This design was run with a modified .lib file in place of the original IHP SG13G2 PDK's. Gate delays, capacitances and power were changed (see the excerpt below), so these are not the results of the original IHP SG13G2. The PDK's .lef, .gds and wire RC files are unchanged.

[src/rtl/mem_port_arbiter_if.sv]
// Bus bundle between the pipeline requesters, the arbiter and the memory macro.
// master: the pipeline/memory side, slave: the arbiter.
interface mem_port_arbiter_if #(
  parameter int ADDR_W = 8,
  parameter int DATA_W = 32
);
  logic              if_req;
  logic [ADDR_W-1:0] if_addr;
  logic              if_gnt;
  logic              if_rvalid;
  logic [DATA_W-1:0] if_rdata;
  logic              d_req;
  logic              d_we;
  logic [ADDR_W-1:0] d_addr;
  logic [DATA_W-1:0] d_wdata;
  logic [2:0]        d_size;
  logic              d_gnt;
  logic              d_rvalid;
  logic [DATA_W-1:0] d_rdata;
  logic              mem_en;
  logic              mem_we;
  logic [ADDR_W-1:0] mem_addr;
  logic [DATA_W-1:0] mem_wdata;
  logic [2:0]        mem_size;
  logic [DATA_W-1:0] mem_rdata;
  logic              busy;

  modport master (
    output if_req, if_addr,
    output d_req, d_we, d_addr, d_wdata, d_size,
    output mem_rdata,
    input  if_gnt, if_rvalid, if_rdata,
    input  d_gnt, d_rvalid, d_rdata,
    input  mem_en, mem_we, mem_addr, mem_wdata, mem_size,
    input  busy
  );

  modport slave (
    input  if_req, if_addr,
    input  d_req, d_we, d_addr, d_wdata, d_size,
    input  mem_rdata,
    output if_gnt, if_rvalid, if_rdata,
    output d_gnt, d_rvalid, d_rdata,
    output mem_en, mem_we, mem_addr, mem_wdata, mem_size,
    output busy
  );
endinterface

[src/rtl/mem_port_arbiter.sv]
// Shares one single-port synchronous memory between the fetch and data ports,
// one transaction in flight, data priority bounded by a starvation counter.
module mem_port_arbiter #(
  parameter int ADDR_W     = 8,
  parameter int DATA_W     = 32,
  parameter int MEM_LAT    = 1,
  parameter int STARVE_MAX = 3
) (
  input logic          clk,
  input logic          rst,
  mem_port_arbiter_if.slave bus
);

  typedef enum logic {IDLE, WAIT} state_t;

  localparam logic [2:0] LAST = 3'(MEM_LAT - 1);
  localparam logic [3:0] SMAX = 4'(STARVE_MAX);
  localparam logic [2:0] FETCH_SIZE = 3'b010;

  state_t     state;
  logic [2:0] lat_cnt;
  logic [3:0] starve_cnt;
  logic       own_d;
  logic       own_we;

  logic resp;
  logic issue;
  logic pick_d;
  logic if_gnt;
  logic d_gnt;

  assign resp   = (state == WAIT) && (lat_cnt == LAST);
  assign issue  = !rst && (state == IDLE || resp)
                  && (bus.if_req || bus.d_req);
  assign pick_d = bus.d_req
                  && !(bus.if_req && starve_cnt == SMAX);
  assign if_gnt = issue && !pick_d;
  assign d_gnt  = issue && pick_d;

  assign bus.if_gnt = if_gnt;
  assign bus.d_gnt  = d_gnt;
  assign bus.mem_en = issue;
  assign bus.mem_we = d_gnt && bus.d_we;
  assign bus.busy   = (state == WAIT);

  assign bus.if_rvalid = resp && !own_d;
  assign bus.d_rvalid  = resp && own_d;
  assign bus.if_rdata  = (resp && !own_d)
                         ? bus.mem_rdata : {DATA_W{1'b0}};
  // Stores complete with a zero data word.
  assign bus.d_rdata   = (resp && own_d && !own_we)
                         ? bus.mem_rdata : {DATA_W{1'b0}};

  always_comb begin
    bus.mem_addr  = {ADDR_W{1'b0}};
    bus.mem_wdata = {DATA_W{1'b0}};
    bus.mem_size  = 3'b000;
    unique case (1'b1)
      d_gnt: begin
        bus.mem_addr  = bus.d_addr;
        bus.mem_wdata = bus.d_wdata;
        bus.mem_size  = bus.d_size;
      end
      if_gnt: begin
        bus.mem_addr = bus.if_addr;
        bus.mem_size = FETCH_SIZE;
      end
      default: ;
    endcase
  end

  always_ff @(posedge clk or posedge rst) begin
    if (rst) begin
      state      <= IDLE;
      lat_cnt    <= 3'd0;
      starve_cnt <= 4'd0;
      own_d      <= 1'b0;
      own_we     <= 1'b0;
    end else begin
      if (issue) begin
        state   <= WAIT;
        lat_cnt <= 3'd0;
        own_d   <= pick_d;
        own_we  <= pick_d && bus.d_we;
      end else if (resp) begin
        state   <= IDLE;
        lat_cnt <= 3'd0;
      end else if (state == WAIT) begin
        lat_cnt <= lat_cnt + 3'd1;
      end
      if (!bus.if_req || if_gnt)
        starve_cnt <= 4'd0;
      else if (d_gnt && starve_cnt != SMAX)
        starve_cnt <= starve_cnt + 4'd1;
    end
  end

endmodule

[src/flat_wrapper.sv]
// flat-port wrapper written by rule: the top's interface ports become plain ports
module mem_port_arbiter_flat 
#(
  parameter int ADDR_W     = 8,
  parameter int DATA_W     = 32,
  parameter int MEM_LAT    = 1,
  parameter int STARVE_MAX = 3
)
  (clk, rst, bus_if_req, bus_if_addr, bus_d_req, bus_d_we, bus_d_addr, bus_d_wdata, bus_d_size, bus_mem_rdata, bus_if_gnt, bus_if_rvalid, bus_if_rdata, bus_d_gnt, bus_d_rvalid, bus_d_rdata, bus_mem_en, bus_mem_we, bus_mem_addr, bus_mem_wdata, bus_mem_size, bus_busy);
  mem_port_arbiter_if #(.ADDR_W(ADDR_W), .DATA_W(DATA_W)) bus_i ();
  input logic clk;
  input logic rst;
  input wire logic [$bits(bus_i.if_req)-1:0] bus_if_req;
  input wire logic [$bits(bus_i.if_addr)-1:0] bus_if_addr;
  input wire logic [$bits(bus_i.d_req)-1:0] bus_d_req;
  input wire logic [$bits(bus_i.d_we)-1:0] bus_d_we;
  input wire logic [$bits(bus_i.d_addr)-1:0] bus_d_addr;
  input wire logic [$bits(bus_i.d_wdata)-1:0] bus_d_wdata;
  input wire logic [$bits(bus_i.d_size)-1:0] bus_d_size;
  input wire logic [$bits(bus_i.mem_rdata)-1:0] bus_mem_rdata;
  output wire logic [$bits(bus_i.if_gnt)-1:0] bus_if_gnt;
  output wire logic [$bits(bus_i.if_rvalid)-1:0] bus_if_rvalid;
  output wire logic [$bits(bus_i.if_rdata)-1:0] bus_if_rdata;
  output wire logic [$bits(bus_i.d_gnt)-1:0] bus_d_gnt;
  output wire logic [$bits(bus_i.d_rvalid)-1:0] bus_d_rvalid;
  output wire logic [$bits(bus_i.d_rdata)-1:0] bus_d_rdata;
  output wire logic [$bits(bus_i.mem_en)-1:0] bus_mem_en;
  output wire logic [$bits(bus_i.mem_we)-1:0] bus_mem_we;
  output wire logic [$bits(bus_i.mem_addr)-1:0] bus_mem_addr;
  output wire logic [$bits(bus_i.mem_wdata)-1:0] bus_mem_wdata;
  output wire logic [$bits(bus_i.mem_size)-1:0] bus_mem_size;
  output wire logic [$bits(bus_i.busy)-1:0] bus_busy;
  assign bus_i.if_req = bus_if_req;
  assign bus_i.if_addr = bus_if_addr;
  assign bus_i.d_req = bus_d_req;
  assign bus_i.d_we = bus_d_we;
  assign bus_i.d_addr = bus_d_addr;
  assign bus_i.d_wdata = bus_d_wdata;
  assign bus_i.d_size = bus_d_size;
  assign bus_i.mem_rdata = bus_mem_rdata;
  assign bus_if_gnt = bus_i.if_gnt;
  assign bus_if_rvalid = bus_i.if_rvalid;
  assign bus_if_rdata = bus_i.if_rdata;
  assign bus_d_gnt = bus_i.d_gnt;
  assign bus_d_rvalid = bus_i.d_rvalid;
  assign bus_d_rdata = bus_i.d_rdata;
  assign bus_mem_en = bus_i.mem_en;
  assign bus_mem_we = bus_i.mem_we;
  assign bus_mem_addr = bus_i.mem_addr;
  assign bus_mem_wdata = bus_i.mem_wdata;
  assign bus_mem_size = bus_i.mem_size;
  assign bus_busy = bus_i.busy;
  mem_port_arbiter #(.ADDR_W(ADDR_W), .DATA_W(DATA_W), .MEM_LAT(MEM_LAT), .STARVE_MAX(STARVE_MAX)) u_core (.clk(clk), .rst(rst), .bus(bus_i));
endmodule
[config.mk]
export PLATFORM = ihp-sg13g2
export DESIGN_NAME = mem_port_arbiter_flat
export DESIGN_NICKNAME = d
export VERILOG_FILES = /design/src/rtl/mem_port_arbiter_if.sv /design/src/rtl/mem_port_arbiter.sv /design/src/flat_wrapper.sv
export SDC_FILE = /design/constraint.sdc
export NUM_CORES = 1
export LEC_CHECK = 0
export BUFFER_PORTS_ARGS = -buffer_cell sg13g2_buf_2
export CAP_MARGIN = 20
export CORE_ASPECT_RATIO = 0.7
export CORE_MARGIN = 24
export CORE_UTILIZATION = 30
export CTS_CLUSTER_SIZE = 7
export DETAILED_ROUTE_END_ITERATION = 8
export LIB_FILES = /design/modified/sg13g2_stdcell_typ_1p20V_25C.lib
export PLACE_DENSITY_LB_ADDON = 0.25
export SETUP_SLACK_MARGIN = 0.05
export SYNTH_ARGS = -nofsm -noshare
export SYNTH_HDL_FRONTEND = slang
export SYNTH_SLANG_ARGS = --single-unit
[constraint.sdc]
create_clock -name clk -period 2.7 [get_ports clk]
set_input_delay 0.54 -clock clk [delete_from_list [all_inputs] [get_ports clk]]
set_output_delay 0.54 -clock clk [all_outputs]
set_load 0.02 [all_outputs]
[ihp-sg13g2_excerpts/config.mk]
# Some lines of ihp-sg13g2/config.mk
# A value set with ?= is a default, which the design's own settings replace.
export DONT_USE_CELLS += \
sg13g2_lgcp_1 \
sg13g2_sighold \
sg13g2_slgcp_1 \
sg13g2_dfrbp_2
export IO_PLACER_V ?= Metal2
export IO_PLACER_H ?= Metal3
export MIN_ROUTING_LAYER    ?= Metal2
export MAX_ROUTING_LAYER    ?= Metal5
[ihp-sg13g2_excerpts/tech.lef]
# Some lines of ihp-sg13g2/lef/sg13g2_tech.lef
LAYER Metal1
  TYPE ROUTING ;
  DIRECTION HORIZONTAL ;
  PITCH 0.42 ;
  WIDTH 0.16 ;
END Metal1
LAYER Metal2
  TYPE ROUTING ;
  DIRECTION VERTICAL ;
  PITCH 0.48 ;
  WIDTH 0.20 ;
END Metal2
LAYER Metal3
  TYPE ROUTING ;
  DIRECTION HORIZONTAL ;
  PITCH 0.42 ;
  WIDTH 0.20 ;
END Metal3
LAYER Metal4
  TYPE ROUTING ;
  DIRECTION VERTICAL ;
  PITCH 0.48 ;
  WIDTH 0.20 ;
END Metal4
LAYER Metal5
  TYPE ROUTING ;
  DIRECTION HORIZONTAL ;
  PITCH 0.42 ;
  WIDTH 0.20 ;
END Metal5
# Some lines of ihp-sg13g2/lef/sg13g2_stdcell.lef
SITE CoreSite
  CLASS CORE ;
  SIZE 0.48 BY 3.78 ;
END CoreSite
[ihp-sg13g2_excerpts/setRC.tcl]
# Some lines of ihp-sg13g2/setRC.tcl
# Resistance in kohm and capacitance in pF, per um of wire. Final timing uses extracted values instead.
set_layer_rc -layer Metal2 -resistance 2.53519E-03 -capacitance 1.69121E-04
set_layer_rc -layer Metal3 -resistance 1.54329E-03 -capacitance 1.82832E-04
set_layer_rc -layer Metal4 -resistance 6.31424E-04 -capacitance 1.66454E-04
set_layer_rc -layer Metal5 -resistance 6.84051E-04 -capacitance 8.57431E-05
set_wire_rc -signal -resistance 2.07259E-03 -capacitance 1.73072E-04
set_wire_rc -clock -resistance 2.48603E-03 -capacitance 1.44812E-04
[ihp-sg13g2_excerpts/modified/cells.lib]
/* Modified .lib (not the original IHP SG13G2 values) */
/* Excerpt of the modified library that the flow read. Cells: for some kinds of gate, the type with
   the most instances after synthesis (run 1). It also covers part of the worst setup path after
   synthesis (run 1). Delay tables are given for some arcs of that path, cut to the rows and columns
   near its slews and loads. Where several tables fit an arc's edges, the slowest sets its delay;
   tables that set no delay on this path are left out. The other tables are samples, cut to their
   first index points. Everything else is left out. */
/* /design/modified/sg13g2_stdcell_typ_1p20V_25C.lib (modified) */
library (sg13g2_stdcell_typ_1p20V_25C) {
  delay_model : table_lookup;
  capacitive_load_unit (1,pf);
  leakage_power_unit : "1pW";
  time_unit : "1ns";
  voltage_unit : "1V";
  nom_voltage : 1.2;
  power_lut_template (POWER_7x7ds1) {
    variable_1 : input_transition_time;
    variable_2 : total_output_net_capacitance;
  }
  lu_table_template (TIMING_DELAY_7x7ds1) {
    variable_1 : input_net_transition;
    variable_2 : total_output_net_capacitance;
  }
  power_lut_template (passive_POWER_7x1ds1) {
    variable_1 : input_transition_time;
  }
  cell (sg13g2_a21oi_1) {
    area : 9.072;
    cell_leakage_power : 53.8042;
    pin (Y) {
      direction : "output";
      function : "!((A1*A2)+B1)";
      timing () {
        related_pin : "A1";
        timing_sense : negative_unate;
        timing_type : combinational;
        cell_rise (TIMING_DELAY_7x7ds1) {
          index_1 ("0.0186, 0.0966, 0.174");
          index_2 ("0.001, 0.0234, 0.039");
          values ( \
            "0.0703653, 0.268054, 0.403104", \
            "0.108972, 0.316743, 0.452429", \
            "0.130105, 0.357678, 0.49509" \
          );
        }
      }
    }
    pin (A1) {
      direction : "input";
      capacitance : 0.0022303;
      rise_capacitance : 0.00220958;
      fall_capacitance : 0.00225102;
    }
    pin (A2) {
      direction : "input";
      capacitance : 0.00225662;
      rise_capacitance : 0.00229091;
      fall_capacitance : 0.00222234;
    }
    pin (B1) {
      direction : "input";
      capacitance : 0.00212993;
      rise_capacitance : 0.00218211;
      fall_capacitance : 0.00207776;
    }
  }
  cell (sg13g2_and2_1) {
    area : 9.072;
    cell_leakage_power : 99.0792;
    pin (X) {
      direction : "output";
      function : "(A*B)";
      timing () {
        related_pin : "B";
        timing_sense : positive_unate;
        timing_type : combinational;
        cell_rise (TIMING_DELAY_7x7ds1) {
          index_1 ("0.0186, 0.0966, 0.174");
          index_2 ("0.001, 0.0234");
          values ( \
            "0.122595, 0.241693", \
            "0.176083, 0.296546", \
            "0.212548, 0.335084" \
          );
        }
      }
      internal_power () {
        related_pin : "B";
        rise_power (POWER_7x7ds1) {
          index_1 ("0.0186, 0.0966");
          index_2 ("0.001, 0.0234");
          values ( \
            "0.00786682, 0.00827199", \
            "0.00761862, 0.00798133" \
          );
        }
      }
    }
    pin (A) {
      direction : "input";
      capacitance : 0.00216118;
      rise_capacitance : 0.00216271;
      fall_capacitance : 0.00215963;
    }
    pin (B) {
      direction : "input";
      capacitance : 0.0021557;
      rise_capacitance : 0.00220107;
      fall_capacitance : 0.00211033;
    }
  }
  cell (sg13g2_buf_2) {
    area : 9.072;
    cell_leakage_power : 181.545;
    pin (X) {
      direction : "output";
      function : "A";
    }
    pin (A) {
      direction : "input";
      capacitance : 0.00264545;
      rise_capacitance : 0.00268963;
      fall_capacitance : 0.00260128;
    }
  }
  cell (sg13g2_buf_8) {
    area : 23.5872;
    pin (X) {
      direction : "output";
      function : "A";
      timing () {
        related_pin : "A";
        timing_sense : positive_unate;
        timing_type : combinational;
        cell_rise (TIMING_DELAY_7x7ds1) {
          index_1 ("0.0186, 0.0966, 0.174");
          index_2 ("0.001, 0.1872");
          values ( \
            "0.101125, 0.232967", \
            "0.169558, 0.303528", \
            "0.21408, 0.351603" \
          );
        }
      }
    }
    pin (A) {
      direction : "input";
      capacitance : 0.00865144;
      rise_capacitance : 0.00879594;
      fall_capacitance : 0.00850695;
    }
  }
  cell (sg13g2_dfrbpq_1) {
    area : 48.9888;
    cell_leakage_power : 270.573;
    pin (Q) {
      direction : "output";
      function : "IQ";
      timing () {
        related_pin : "CLK";
        timing_sense : non_unate;
        timing_type : rising_edge;
        cell_rise (TIMING_DELAY_7x7ds1) {
          index_1 ("0.0186, 0.0966, 0.174");
          index_2 ("0.001, 0.0234");
          values ( \
            "0.193827, 0.274729", \
            "0.240415, 0.32203", \
            "0.272244, 0.35371" \
          );
        }
      }
    }
    pin (CLK) {
      direction : "input";
      capacitance : 0.0025758;
      rise_capacitance : 0.0027615;
      fall_capacitance : 0.00235916;
      internal_power () {
        rise_power (passive_POWER_7x1ds1) {
          index_1 ("0.0186, 0.0966, 0.174");
          values ( \
            "0.012041, 0.0116199, 0.0116487" \
          );
        }
      }
    }
    pin (D) {
      direction : "input";
      capacitance : 0.00132025;
      rise_capacitance : 0.00131086;
      fall_capacitance : 0.00132964;
    }
    pin (RESET_B) {
      direction : "input";
      capacitance : 0.00473059;
      rise_capacitance : 0.00473983;
      fall_capacitance : 0.00472289;
    }
    ff (IQ,IQN) {
      clear : "RESET_B'";
      clocked_on : "CLK";
      next_state : "D";
    }
  }
  cell (sg13g2_inv_1) {
    area : 5.4432;
    cell_leakage_power : 41.5821;
    pin (Y) {
      direction : "output";
      function : "!(A)";
      timing () {
        related_pin : "A";
        timing_sense : negative_unate;
        timing_type : combinational;
        cell_rise (TIMING_DELAY_7x7ds1) {
          index_1 ("0.0186, 0.0966, 0.174");
          index_2 ("0.039, 0.0648");
          values ( \
            "0.153764, 0.239418", \
            "0.20681, 0.292741", \
            "0.253484, 0.343144" \
          );
        }
      }
    }
    pin (A) {
      direction : "input";
      capacitance : 0.00217926;
      rise_capacitance : 0.00221859;
      fall_capacitance : 0.00213994;
    }
  }
  cell (sg13g2_nand3_1) {
    area : 9.072;
    cell_leakage_power : 48.8235;
    pin (Y) {
      direction : "output";
      function : "!(A*B*C)";
      timing () {
        related_pin : "A";
        timing_sense : negative_unate;
        timing_type : combinational;
        cell_rise (TIMING_DELAY_7x7ds1) {
          index_1 ("0.0186, 0.0966");
          index_2 ("0.001, 0.0234, 0.039");
          values ( \
            "0.0486753, 0.169836, 0.251989", \
            "0.093659, 0.251499, 0.336294" \
          );
        }
      }
    }
    pin (A) {
      direction : "input";
      capacitance : 0.00215983;
      rise_capacitance : 0.0021868;
      fall_capacitance : 0.00213285;
    }
    pin (B) {
      direction : "input";
      capacitance : 0.00225712;
      rise_capacitance : 0.00233618;
      fall_capacitance : 0.00217805;
    }
    pin (C) {
      direction : "input";
      capacitance : 0.00223438;
      rise_capacitance : 0.00232519;
      fall_capacitance : 0.00214357;
    }
  }
  cell (sg13g2_nor2_1) {
    area : 7.2576;
    cell_leakage_power : 76.2896;
    pin (Y) {
      direction : "output";
      function : "!(A+B)";
    }
    pin (A) {
      direction : "input";
      capacitance : 0.00270621;
      rise_capacitance : 0.00268084;
      fall_capacitance : 0.00273157;
    }
    pin (B) {
      direction : "input";
      capacitance : 0.00259796;
      rise_capacitance : 0.00266357;
      fall_capacitance : 0.00253235;
    }
  }
  cell (sg13g2_nor3_2) {
    area : 16.3296;
    pin (Y) {
      direction : "output";
      function : "!(A+B+C)";
      timing () {
        related_pin : "B";
        timing_sense : negative_unate;
        timing_type : combinational;
        cell_rise (TIMING_DELAY_7x7ds1) {
          index_1 ("0.0186, 0.0966, 0.174");
          index_2 ("0.001, 0.0468, 0.078");
          values ( \
            "0.0653445, 0.272089, 0.410711", \
            "0.090136, 0.301473, 0.440643", \
            "0.104843, 0.327922, 0.467357" \
          );
        }
      }
    }
    pin (A) {
      direction : "input";
      capacitance : 0.00512612;
      rise_capacitance : 0.00506758;
      fall_capacitance : 0.00518467;
    }
    pin (B) {
      direction : "input";
      capacitance : 0.0051191;
      rise_capacitance : 0.00511763;
      fall_capacitance : 0.00512056;
    }
    pin (C) {
      direction : "input";
      capacitance : 0.00495895;
      rise_capacitance : 0.0051114;
      fall_capacitance : 0.00480648;
    }
  }
  cell (sg13g2_o21ai_1) {
    area : 9.072;
    cell_leakage_power : 103.845;
    pin (Y) {
      direction : "output";
      function : "!((A1+A2)*B1)";
      timing () {
        related_pin : "B1";
        timing_sense : negative_unate;
        timing_type : combinational;
        when : "(!A1 * A2)";
        cell_fall (TIMING_DELAY_7x7ds1) {
          index_1 ("0.174, 0.3294");
          index_2 ("0.001, 0.0234");
          values ( \
            "0.0760749, 0.242363", \
            "0.0933038, 0.305861" \
          );
        }
      }
      internal_power () {
        related_pin : "B1";
        rise_power (POWER_7x7ds1) {
          index_1 ("0.0186, 0.0966");
          index_2 ("0.001, 0.0234, 0.039");
          values ( \
            "0.00138091, 0.00179967, 0.00179346", \
            "0.00125586, 0.00160722, 0.00163899" \
          );
        }
      }
    }
    pin (A1) {
      direction : "input";
      capacitance : 0.00249495;
      rise_capacitance : 0.00256349;
      fall_capacitance : 0.0024264;
    }
    pin (A2) {
      direction : "input";
      capacitance : 0.00247204;
      rise_capacitance : 0.00261038;
      fall_capacitance : 0.00233371;
    }
    pin (B1) {
      direction : "input";
      capacitance : 0.00237513;
      rise_capacitance : 0.00244172;
      fall_capacitance : 0.00230853;
    }
  }
  cell (sg13g2_or4_1) {
    area : 14.5152;
    cell_leakage_power : 111.698;
    pin (X) {
      direction : "output";
      function : "(A+B+C+D)";
      timing () {
        related_pin : "A";
        timing_sense : positive_unate;
        timing_type : combinational;
        cell_rise (TIMING_DELAY_7x7ds1) {
          index_1 ("0.0186, 0.0966");
          index_2 ("0.001, 0.0234, 0.039");
          values ( \
            "0.108756, 0.220878, 0.292015", \
            "0.178114, 0.28999, 0.361152" \
          );
        }
      }
    }
    pin (A) {
      direction : "input";
      capacitance : 0.00222555;
      rise_capacitance : 0.00223688;
      fall_capacitance : 0.00221422;
    }
    pin (B) {
      direction : "input";
      capacitance : 0.00214755;
      rise_capacitance : 0.00217774;
      fall_capacitance : 0.00211737;
    }
    pin (C) {
      direction : "input";
      capacitance : 0.00211938;
      rise_capacitance : 0.00216322;
      fall_capacitance : 0.00207554;
    }
    pin (D) {
      direction : "input";
      capacitance : 0.00204877;
      rise_capacitance : 0.00213845;
      fall_capacitance : 0.00195909;
    }
  }
  cell (sg13g2_xor2_1) {
    area : 14.5152;
    cell_leakage_power : 88.7122;
    pin (X) {
      direction : "output";
      function : "(A^B)";
      timing () {
        related_pin : "A";
        timing_sense : non_unate;
        timing_type : combinational;
        cell_rise (TIMING_DELAY_7x7ds1) {
          index_1 ("0.0186, 0.0966, 0.174");
          index_2 ("0.001, 0.0234, 0.039");
          values ( \
            "0.0786931, 0.255494, 0.376584", \
            "0.117035, 0.299848, 0.421332", \
            "0.140499, 0.337184, 0.459686" \
          );
        }
      }
    }
    pin (A) {
      direction : "input";
      capacitance : 0.00459622;
      rise_capacitance : 0.00465092;
      fall_capacitance : 0.0045415;
    }
    pin (B) {
      direction : "input";
      capacitance : 0.00410849;
      rise_capacitance : 0.00417342;
      fall_capacitance : 0.00404356;
    }
  }
}
# results with the modified .lib
Cells and area after synthesis (run 1), for the excerpt's cell types
Cells by type
  and2_1: count 108, area of all instances 979.8 um^2
  o21ai_1: count 14, area of all instances 127.0 um^2
  a21oi_1: count 13, area of all instances 117.9 um^2
  nor2_1: count 11, area of all instances 79.8 um^2
  dfrbpq_1: count 10, area of all instances 489.9 um^2
  nand3_1: count 9, area of all instances 81.6 um^2
  buf_2: count 7, area of all instances 63.5 um^2
  inv_1: count 7, area of all instances 38.1 um^2
  buf_8: count 3, area of all instances 70.8 um^2
  nor3_2: count 2, area of all instances 32.7 um^2
  or4_1: count 2, area of all instances 29.0 um^2
  xor2_1: count 2, area of all instances 29.0 um^2
  types not in the excerpt (10): count 28, area of all instances 272.2 um^2
  total: count 216, area of all instances 2411.3 um^2

Slew, load and delay along the worst setup path after synthesis (run 1)
No wires, ideal clock.
Start of the path
  kind: input -> output
  input arrival: 0.5400 ns
Arcs
  inv_1: timing arc A -> Y, transitions fall -> rise, slew at the input 0.0000 ns, output load 0.0498 pF, arc delay 0.1771 ns, output arrival 0.7171 ns
  o21ai_1: timing arc B1 -> Y, transitions rise -> fall, slew at the input 0.2475 ns, output load 0.0120 pF, arc delay 0.1762 ns, output arrival 0.8933 ns
  nor3_2: timing arc B -> Y, transitions fall -> rise, slew at the input 0.1431 ns, output load 0.0115 pF, arc delay 0.1490 ns, output arrival 1.0422 ns
  buf_8: timing arc A -> X, transitions rise -> rise, slew at the input 0.1199 ns, output load 0.0351 pF, arc delay 0.2077 ns, output arrival 1.2499 ns
  buf_8: timing arc A -> X, transitions rise -> rise, slew at the input 0.0638 ns, output load 0.0396 pF, arc delay 0.1684 ns, output arrival 1.4183 ns
  and2_1: timing arc B -> X, transitions rise -> rise, slew at the input 0.0632 ns, output load 0.0200 pF, arc delay 0.2548 ns, output arrival 1.6731 ns
End of the path
  arrival: 1.6731 ns
  data required time: 2.1600 ns
  slack: 0.4869 ns

# results with the modified .lib
==> results of run 1 <==
-- critical path, stage by stage (launching register included) --
cell,delay [ps]
sg13g2_dfrbpq_2,270
sg13g2_nor3_2,160
sg13g2_and3_1,280
sg13g2_nor2b_2,210
sg13g2_buf_8,220
sg13g2_buf_8,150
sg13g2_and2_1,160
sg13g2_buf_2,200
-- layout make-up --
cell class,count,area [um2]
Fill cell,470,3197
Clock buffer,3,43.55
Timing Repair Buffer,235,2208
Multi-Input combinational cell,183,1706
Inverter,7,38.10
Sequential cell,10,495.3
-- worst max path at each step --
stage                                        startpoint                 to  slack (ps)  depth (start not counted)
after floorplan                                     rst  bus_mem_wdata[24]         490                          6
after global placement                       bus_if_req  bus_mem_wdata[31]         240                          8
after detailed placement                     bus_if_req    bus_mem_addr[2]         190                          7
after CTS                 u_core.lat_cnt[0]$_DFFE_PP0P_     bus_d_rdata[5]          70                          7
after global routing      u_core.lat_cnt[0]$_DFFE_PP0P_    bus_d_rdata[27]          40                          7
final                     u_core.lat_cnt[0]$_DFFE_PP0P_    bus_d_rdata[28]         190                          7
-- per-layer routing --
metal / up-vias / wire length [um]
Metal1: 1141 / -
Metal5: - / 0
Metal2: 960 / 6768
Metal4: 0 / 131
Metal3: 18 / 5389
-- power by group through the flow --
stage	combinational [W]	clock [W]	sequential [W]
2_1_floorplan	0.000135	0	0.000231
3_3_place_gp	0.000271	0	0.000231
3_5_place_dp	0.000273	0	0.000231
4_1_cts	0.000276	0.0000743	0.000226
5_1_grt	0.000308	0.0000789	0.000227
6_report	0.000287	0.0000728	0.000227
-- cell families (layout without fill, tap and decap cells) --
group / after synthesis / count (layout) / share of synthesized area [%]
AND/OR/NAND/NOR: 151 / 151 / 57.79
buffers and inverters: 23 / 245 / 8.954
XOR/XNOR: 2 / 2 / 1.204
AO/OA/AOI/OAI: 30 / 30 / 11.74
flip-flops: 10 / 10 / 20.32
-- cells in the final DEF (no fill, tap or decap), types with 3 or more instances in the layout --
| cell | count |
|---|---|
| sg13g2_nor2_1 | 11 |
| sg13g2_buf_4 | 4 |
| sg13g2_dfrbpq_1 | 7 |
| sg13g2_nand4_1 | 3 |
| sg13g2_nand3_1 | 9 |
| sg13g2_a21oi_1 | 13 |
| sg13g2_nand2_1 | 7 |
| sg13g2_buf_1 | 25 |
| sg13g2_buf_2 | 201 |
| sg13g2_buf_8 | 8 |
| sg13g2_a21o_1 | 3 |
| sg13g2_inv_1 | 7 |
| sg13g2_dfrbpq_2 | 3 |
| sg13g2_o21ai_1 | 14 |
| sg13g2_and2_1 | 108 |
-- flip-flops by register name, summed over array words and instances (netlist names) --
register / cells
u_core.own_we: 1
u_core.bus.busy: 1
u_core.own_d: 1
u_core.starve_cnt: 4
u_core.lat_cnt: 3
-- metrics by stage --
| step | utilization (%) | std cells | instance area, um2 |
|---|---|---|---|
| 6_report | 58.41 | 438 | 4491 |
| 5_1_grt | 58.41 | 438 | 4491 |
| 3_3_place_gp | 55.49 | 427 | 4266 |
| 2_1_floorplan | - | 216 | 2411 |
| 4_1_cts | 56.27 | 430 | 4326 |
| 3_5_place_dp | 55.49 | 427 | 4266 |
-- repair_timing --
item	CTS	global route
gates cloned	0	0
gates resized for setup	2	14
endpoints found under the setup margin	8	68
setup buffers	0	8
pin swaps	0	8
==> run summary, run 1 <==
The run finished with clean final reports. The run gives 320 ps as the clock insertion delay at the later pin of the skew report. The layer carrying the most global-route usage was Metal2. The via-per-instance ratio was 4.838; the synthesized area divided by synthesized cell count was 11.16 um2. The run gives 119 as the DRC marker count from the first detailed-route iteration. Setup slack after placement: 190.9 ps. Sorting the synthesized cells by how often they occur yields sg13g2_and2_1, sg13g2_o21ai_1, sg13g2_a21oi_1. Of all nets on the critical path, the largest fanout is 8.

By area the synthesized netlist is led by sg13g2_and2_1, sg13g2_dfrbpq_1, sg13g2_o21ai_1. For the hold buffer count at cts, the log shows 0. The biggest area contributor in the post-synthesis netlist is sg13g2_and2_1.

In this run the most critical hold path is launched from u_core.lat_cnt[0]$_DFFE_PP0P_. Global routing used 12.67% of the available Metal3 tracks. The shortest clock period the worst path allows after layout works out to 2509 ps. Setup repair after global routing left no endpoint under its margin. In this run the horizontal extent of the chip is 155.2 um. The clock network accounts for 12.4% of the total power.

The final wirelength was 12.29 mm; the effective utilization at floorplan was 31.37%. The logs give 1 for the count of synthesis-stage warnings from yosys and 3.733 ps for the worst clock skew. The maximum clock path buffer count is 2. For this run, the leading register cell type out of synthesis is sg13g2_dfrbpq_1. Cells with a size suffix above 1 make up 50.46% of the layout. In this run switching power makes up 30.82% of total power.

For the H-tree level count, the log shows 1. IR analysis of the VDD net gives a maximum drop of 0.001210 V. The tools report the startpoint of the most critical register-to-register path as u_core.lat_cnt[0]$_DFFE_PP0P_. Across all layers, the routed design uses 2119 vias. Synthesis handed over a netlist of 216 instances. The endpoint identified for the worst register-to-register timing path is u_core.starve_cnt[1]$_DFFE_PP0P_.

The run gives 1090 ps as the worst-case register-to-register setup slack. The area share of the largest cell type after synthesis was 40.63%. The tightest hold path in the finished design has a slack of 437.7 ps. After detailed routing, the average wire length per cell comes to 28.06 um. For this run, the post-layout net count is 528. The first-pass detailed-route iteration total is 4. Most instantiated library cell after synthesis: sg13g2_and2_1. The worst setup path is captured at an output pin. The tools report the number of max-fanout violations in the final report as 0. In this run the static leakage power is 169.5 nW. The tools report the count of final hold-check violations as 0. The tools report the startpoint type of the worst setup path as a register. Overall global routing resource usage: 7.826%.

Counting the buffers created by CTS gives 3. The Metal4 global-route usage is 0%, and the number of well taps is 0. The internal portion of the total power is 0.0004053 W. The congestion estimate from routability-driven global placement came to 0.6585. The tools report the worst min-delay path endpoint as u_core.lat_cnt[0]$_DFFE_PP0P_.

The floorplan step defined a core boundary enclosing 7688 um2. For the pin with the worst max-slew slack, the measured transition is 296.7 ps. Metal2 usage: 19.30%. The worst hold path was traced through 2 stages. Timing would allow up to 398.6 MHz.

The detail route stage leaves a number of antenna-violating nets equal to 0. Summing every instance area after synthesis gives 2411 um2. The number of slew-limit violations in the final report came out at 0.

Compared with the post-synthesis result, the final layout area differs by 86.23%. The final global-route overflow total is 0, and the synthesized flop and latch total is 10. The number of clock sinks seen by CTS was 10; the I/O pin total was 202.

The sequential cell fraction of total power came out at 38.7%. Counting cells, the worst reg-to-reg path comes to 5. After clock tree synthesis, the clock-pin slew on the worst setup and hold paths is 70 ps. The synthesized net count came out at 304.

The remaining max-slew budget at the tightest pin came out at 88.17%. In this run, the combinational gates consume 48.9% of the power. The die outline height is 123.0 um, and the pin count of the biggest net entering global routing is 9. Worst hold-check path type: register to register. The logs give 0 for the remaining design rule violation count and 0 for the final number of setup-violating endpoints. Sequential cells were found to cover 20.32% of the synthesized design area.

TritonCTS built the clock tree. The critical path required time is 2160 ps. Setup total negative slack on the finished layout was measured at 0 ps.

Clock tree synthesis selected as its root buffer the cell sg13g2_buf_4. For the number of max-capacitance violations reported, the log shows 0. The floorplan has 19 rows.

Number of global-route vias before repair: 2050. The critical path is of the register to output pin type. The run gives 10.96 mm as the post-detailed-placement half-perimeter wirelength. The number of different library cells in the post-synthesis netlist is 22.

Data arrives at the worst endpoint at 1970 ps. 0 antenna diodes ended up in the layout. For this design the ratio of total power to cell area is 130.5 nW/um2. The overall die area came out at 19090 um2. The worst path meets setup with 191.4 ps of slack. Summed over all nets, the switching power comes to 0.0001806 W.

The count of buffers added on input and output ports is 201. The number of antenna violations at the first check in global routing was 0. The first global-routing pass estimated 16.52 mm of wire.

The worst path uses 92.91% of the clock period. For the overall power after layout, the log shows 0.0005861 W.
(Power assumes the default switching activity.)
==> run 2: changes to the inputs <==
Settings changed: RECOVER_POWER set to 100.
# results with the modified .lib
==> run 2 against run 1 <==
Compared with the run above:
- critical path depth unchanged
- register-to-register slack got worse by 30 ps
- combinational power decreased by 7.0%
- clock skew about the same
- die area unchanged
- power decreased by 3.4%
- worst hold slack improved by 3.8 ps
- via count increased by 0.19%
- global-route usage unchanged
- core utilization decreased by 2.5 points
- cell count unchanged
==> run summary, run 2 (synthesis results as in run 1) <==
The flow ran to the end, and the final reports show no timing, DRC or antenna violations. Critical path class: register to output pin. The count of final hold-check violations was 0 (unchanged); the number of global-route vias before repair was 2050 (unchanged).

The tools report the first-pass detailed-route iteration total as 4 (unchanged). STA classifies the critical path startpoint as a register. The post-detailed-route count of antenna-violating nets is 0 (unchanged).

The most common library cell in the layout ignoring fill and taps was sg13g2_buf_2. The remaining max-slew budget at the tightest pin is 88.18% (about the same). The worst setup path is captured at an output pin. The clock insertion delay at the later pin of the skew report was 320 ps (about the same). The setup total negative slack is 0 ps (unchanged), and the path length in cells of the critical path is 7 (unchanged). For the DRC marker count from the first detailed-route iteration, the log shows 102 (-14%). The flip-flop count of the largest register, all copies and words added works out to 4 (unchanged).

The post-route fraction of the period consumed by the critical path was 94.58% (+1.7 points); the critical path arrival was 2010 ps (+40 ps). The largest fanout of any net on the critical path came out at 8 (unchanged). The peak per-stage delay on the critical path was 280 ps (about the same). In the final layout, the registers with the most flip-flops are u_core.starve_cnt (4), u_core.lat_cnt (3).

Walking the worst path, the cells encountered are nor3_2, o21ai_1, nor3_2, buf_8, buf_1, and2_1, buf_1. The library cells used most frequently in the layout, excluding fill and tap cells, are sg13g2_buf_2, sg13g2_and2_1, sg13g2_buf_1, sg13g2_o21ai_1, sg13g2_a21oi_1. The maximum VDD drop is 0.001126 V (-7.0%). Setup repair after global routing left no endpoint under its margin.

Number of cells traversed by the worst hold path: 1 (-1). Final global-route overflow total: 0 (unchanged). The final wirelength came out at 12.15 mm (-1.1%). The length in cells of the worst reg-to-reg path works out to 5 (unchanged).

The run gives 7.826% (unchanged) as the overall global routing resource usage. The run gives 0.0005664 W (-3.4%) as the overall power after layout. The wire length of the first global-routing pass came out at 16.52 mm (unchanged). The number of clock sinks seen by CTS came out at 10 (unchanged). The final net count is 528 (unchanged). For the static leakage, the log shows 165.7 nW (-2.3%). The pin count of the biggest net entering global routing was 9 (unchanged). The root buffer cell chosen for the clock tree is sg13g2_buf_4. For the number of well taps, the log shows 0 (unchanged). The run gives 0.6585 (unchanged) as the placer congestion estimate. The worst hold-check path type was register to register.

The run gives 2 (unchanged) as the maximum clock path buffer count. The tools report the critical path required time as 2160 ps (about the same). TritonCTS built the clock tree. The overall die area is 19090 um2 (unchanged), and the worst hold slack is 441.5 ps (+3.756 ps).

The register with the most flip-flops in the final layout is u_core.starve_cnt. Clock-pin slew on the worst setup and hold paths: 70 ps (about the same). Compared with the post-synthesis result, the final layout area differs by 78.25%. The detail-routed net length per standard cell is 27.74 um (-1.1%), and the effective utilization at floorplan is 31.37% (unchanged).

Broken down by cell family, the worst path's largest delay share belongs to buffers and inverters. The count of fill cells added during filler insertion was 519 (+10%); the fmax was 391.6 MHz (-1.8%). The remaining design rule violation count was 0 (unchanged); the number of max-capacitance violations reported was 0 (unchanged). The actual transition at the worst max-transition pin came out at 296.4 ps (-0.3078 ps). The I/O pin total was 202 (unchanged). The quantity of I/O buffers inserted on ports came out at 201 (unchanged).

For this design, the slowest cell found on the critical path is sg13g2_dfrbpq_1. The number of slew-limit violations in the final report was 0 (unchanged). The via-per-instance ratio was 4.847 (+0.19%). The placeable core region came out at 7688 um2 (unchanged). The number of clock buffers inserted by TritonCTS was 3 (unchanged). The logs give 2123 (+0.19%) for the overall via count from detail_route and 19 (unchanged) for the number of placement rows. The final number of setup-violating endpoints was 0 (unchanged); the fraction of layout instances using a drive strength above 1 was 31.74% (-19 points). The horizontal die dimension works out to 155.2 um (unchanged).

The shortest clock period the worst path allows after layout is 2554 ps (+45.05 ps). The worst clock skew came out at 3.459 ps (-0.2744 ps). Total buffers and inverters traversed by the critical path: 3 (unchanged). The post-detailed-placement half-perimeter wirelength was 10.96 mm (unchanged); the number of diodes added for antenna fixing was 0 (unchanged). The cell area power density is 131.8 nW/um2 (+0.95%), and the number of antenna violations at the first check in global routing is 0 (unchanged).

The die outline height was 123.0 um (unchanged); the number of max-fanout violations in the final report was 0 (unchanged). The tools report the H-tree level count as 1 (unchanged).
## run 2: area by class of cell
class                   instances  area, um2  area share, %
repair buffers                235       2018          46.94
flip-flops and latches         10      493.5          11.48
multi-input cells             183       1706          39.68
clock buffers                   3      43.55          1.013
inverters                       7      38.10         0.8865
## run 2: through the flow
stage	std cells	util [%]	setup WS [ps]	cell area, um2
after floorplan	216	-	486.9	2411
after global placement	427	55.49	242.4	4266
after detailed placement	427	55.49	190.9	4266
after CTS	430	56.27	71.99	4326
after global routing	438	55.91	5.540	4298
final	438	55.91	146.4	4298
## run 2: worst paths after layout
kind / start / end / slack (ps)
worst max-delay path: u_core.lat_cnt[0]$_DFFE_PP0P_ / bus_mem_wdata[15] / 150
worst min-delay path: u_core.own_d$_DFFE_PP0P_ / u_core.own_d$_DFFE_PP0P_ / 440
worst max register to register: u_core.lat_cnt[0]$_DFFE_PP0P_ / u_core.starve_cnt[1]$_DFFE_PP0P_ / 1060
worst min register to register: u_core.own_d$_DFFE_PP0P_ / u_core.own_d$_DFFE_PP0P_ / 440
max in group asynchronous: rst / u_core.bus.busy$_DFFE_PP0P_ / 1380
min in group asynchronous: rst / u_core.lat_cnt[1]$_DFFE_PP0P_ / 860
## run 2: power breakdown
part | internal, W | total [W] | switching (W)
clock | 0.0000430 | 0.0000726 | 0.0000296
combinational | 0.000122 | 0.000267 | 0.000145
sequential | 0.000223 | 0.000227 | 0.00000328
total | 0.000388 | 0.000566 | 0.000178
## run 2: timing repair
action	4_1_cts	5_1_grt
setup buffers	0	8
resized for setup	2	14
hold buffers	0	0
pin swaps	0	8
setup endpoints to repair	8	68
## run 2: metal layers
metal   global-route usage (%)  up-vias  wire length (um)
Metal1                       -     1142                 -
Metal2                   19.30      961              6710
Metal3                   12.67       20              5340
Metal4                       0        0               100
Metal5                       0        -                 0
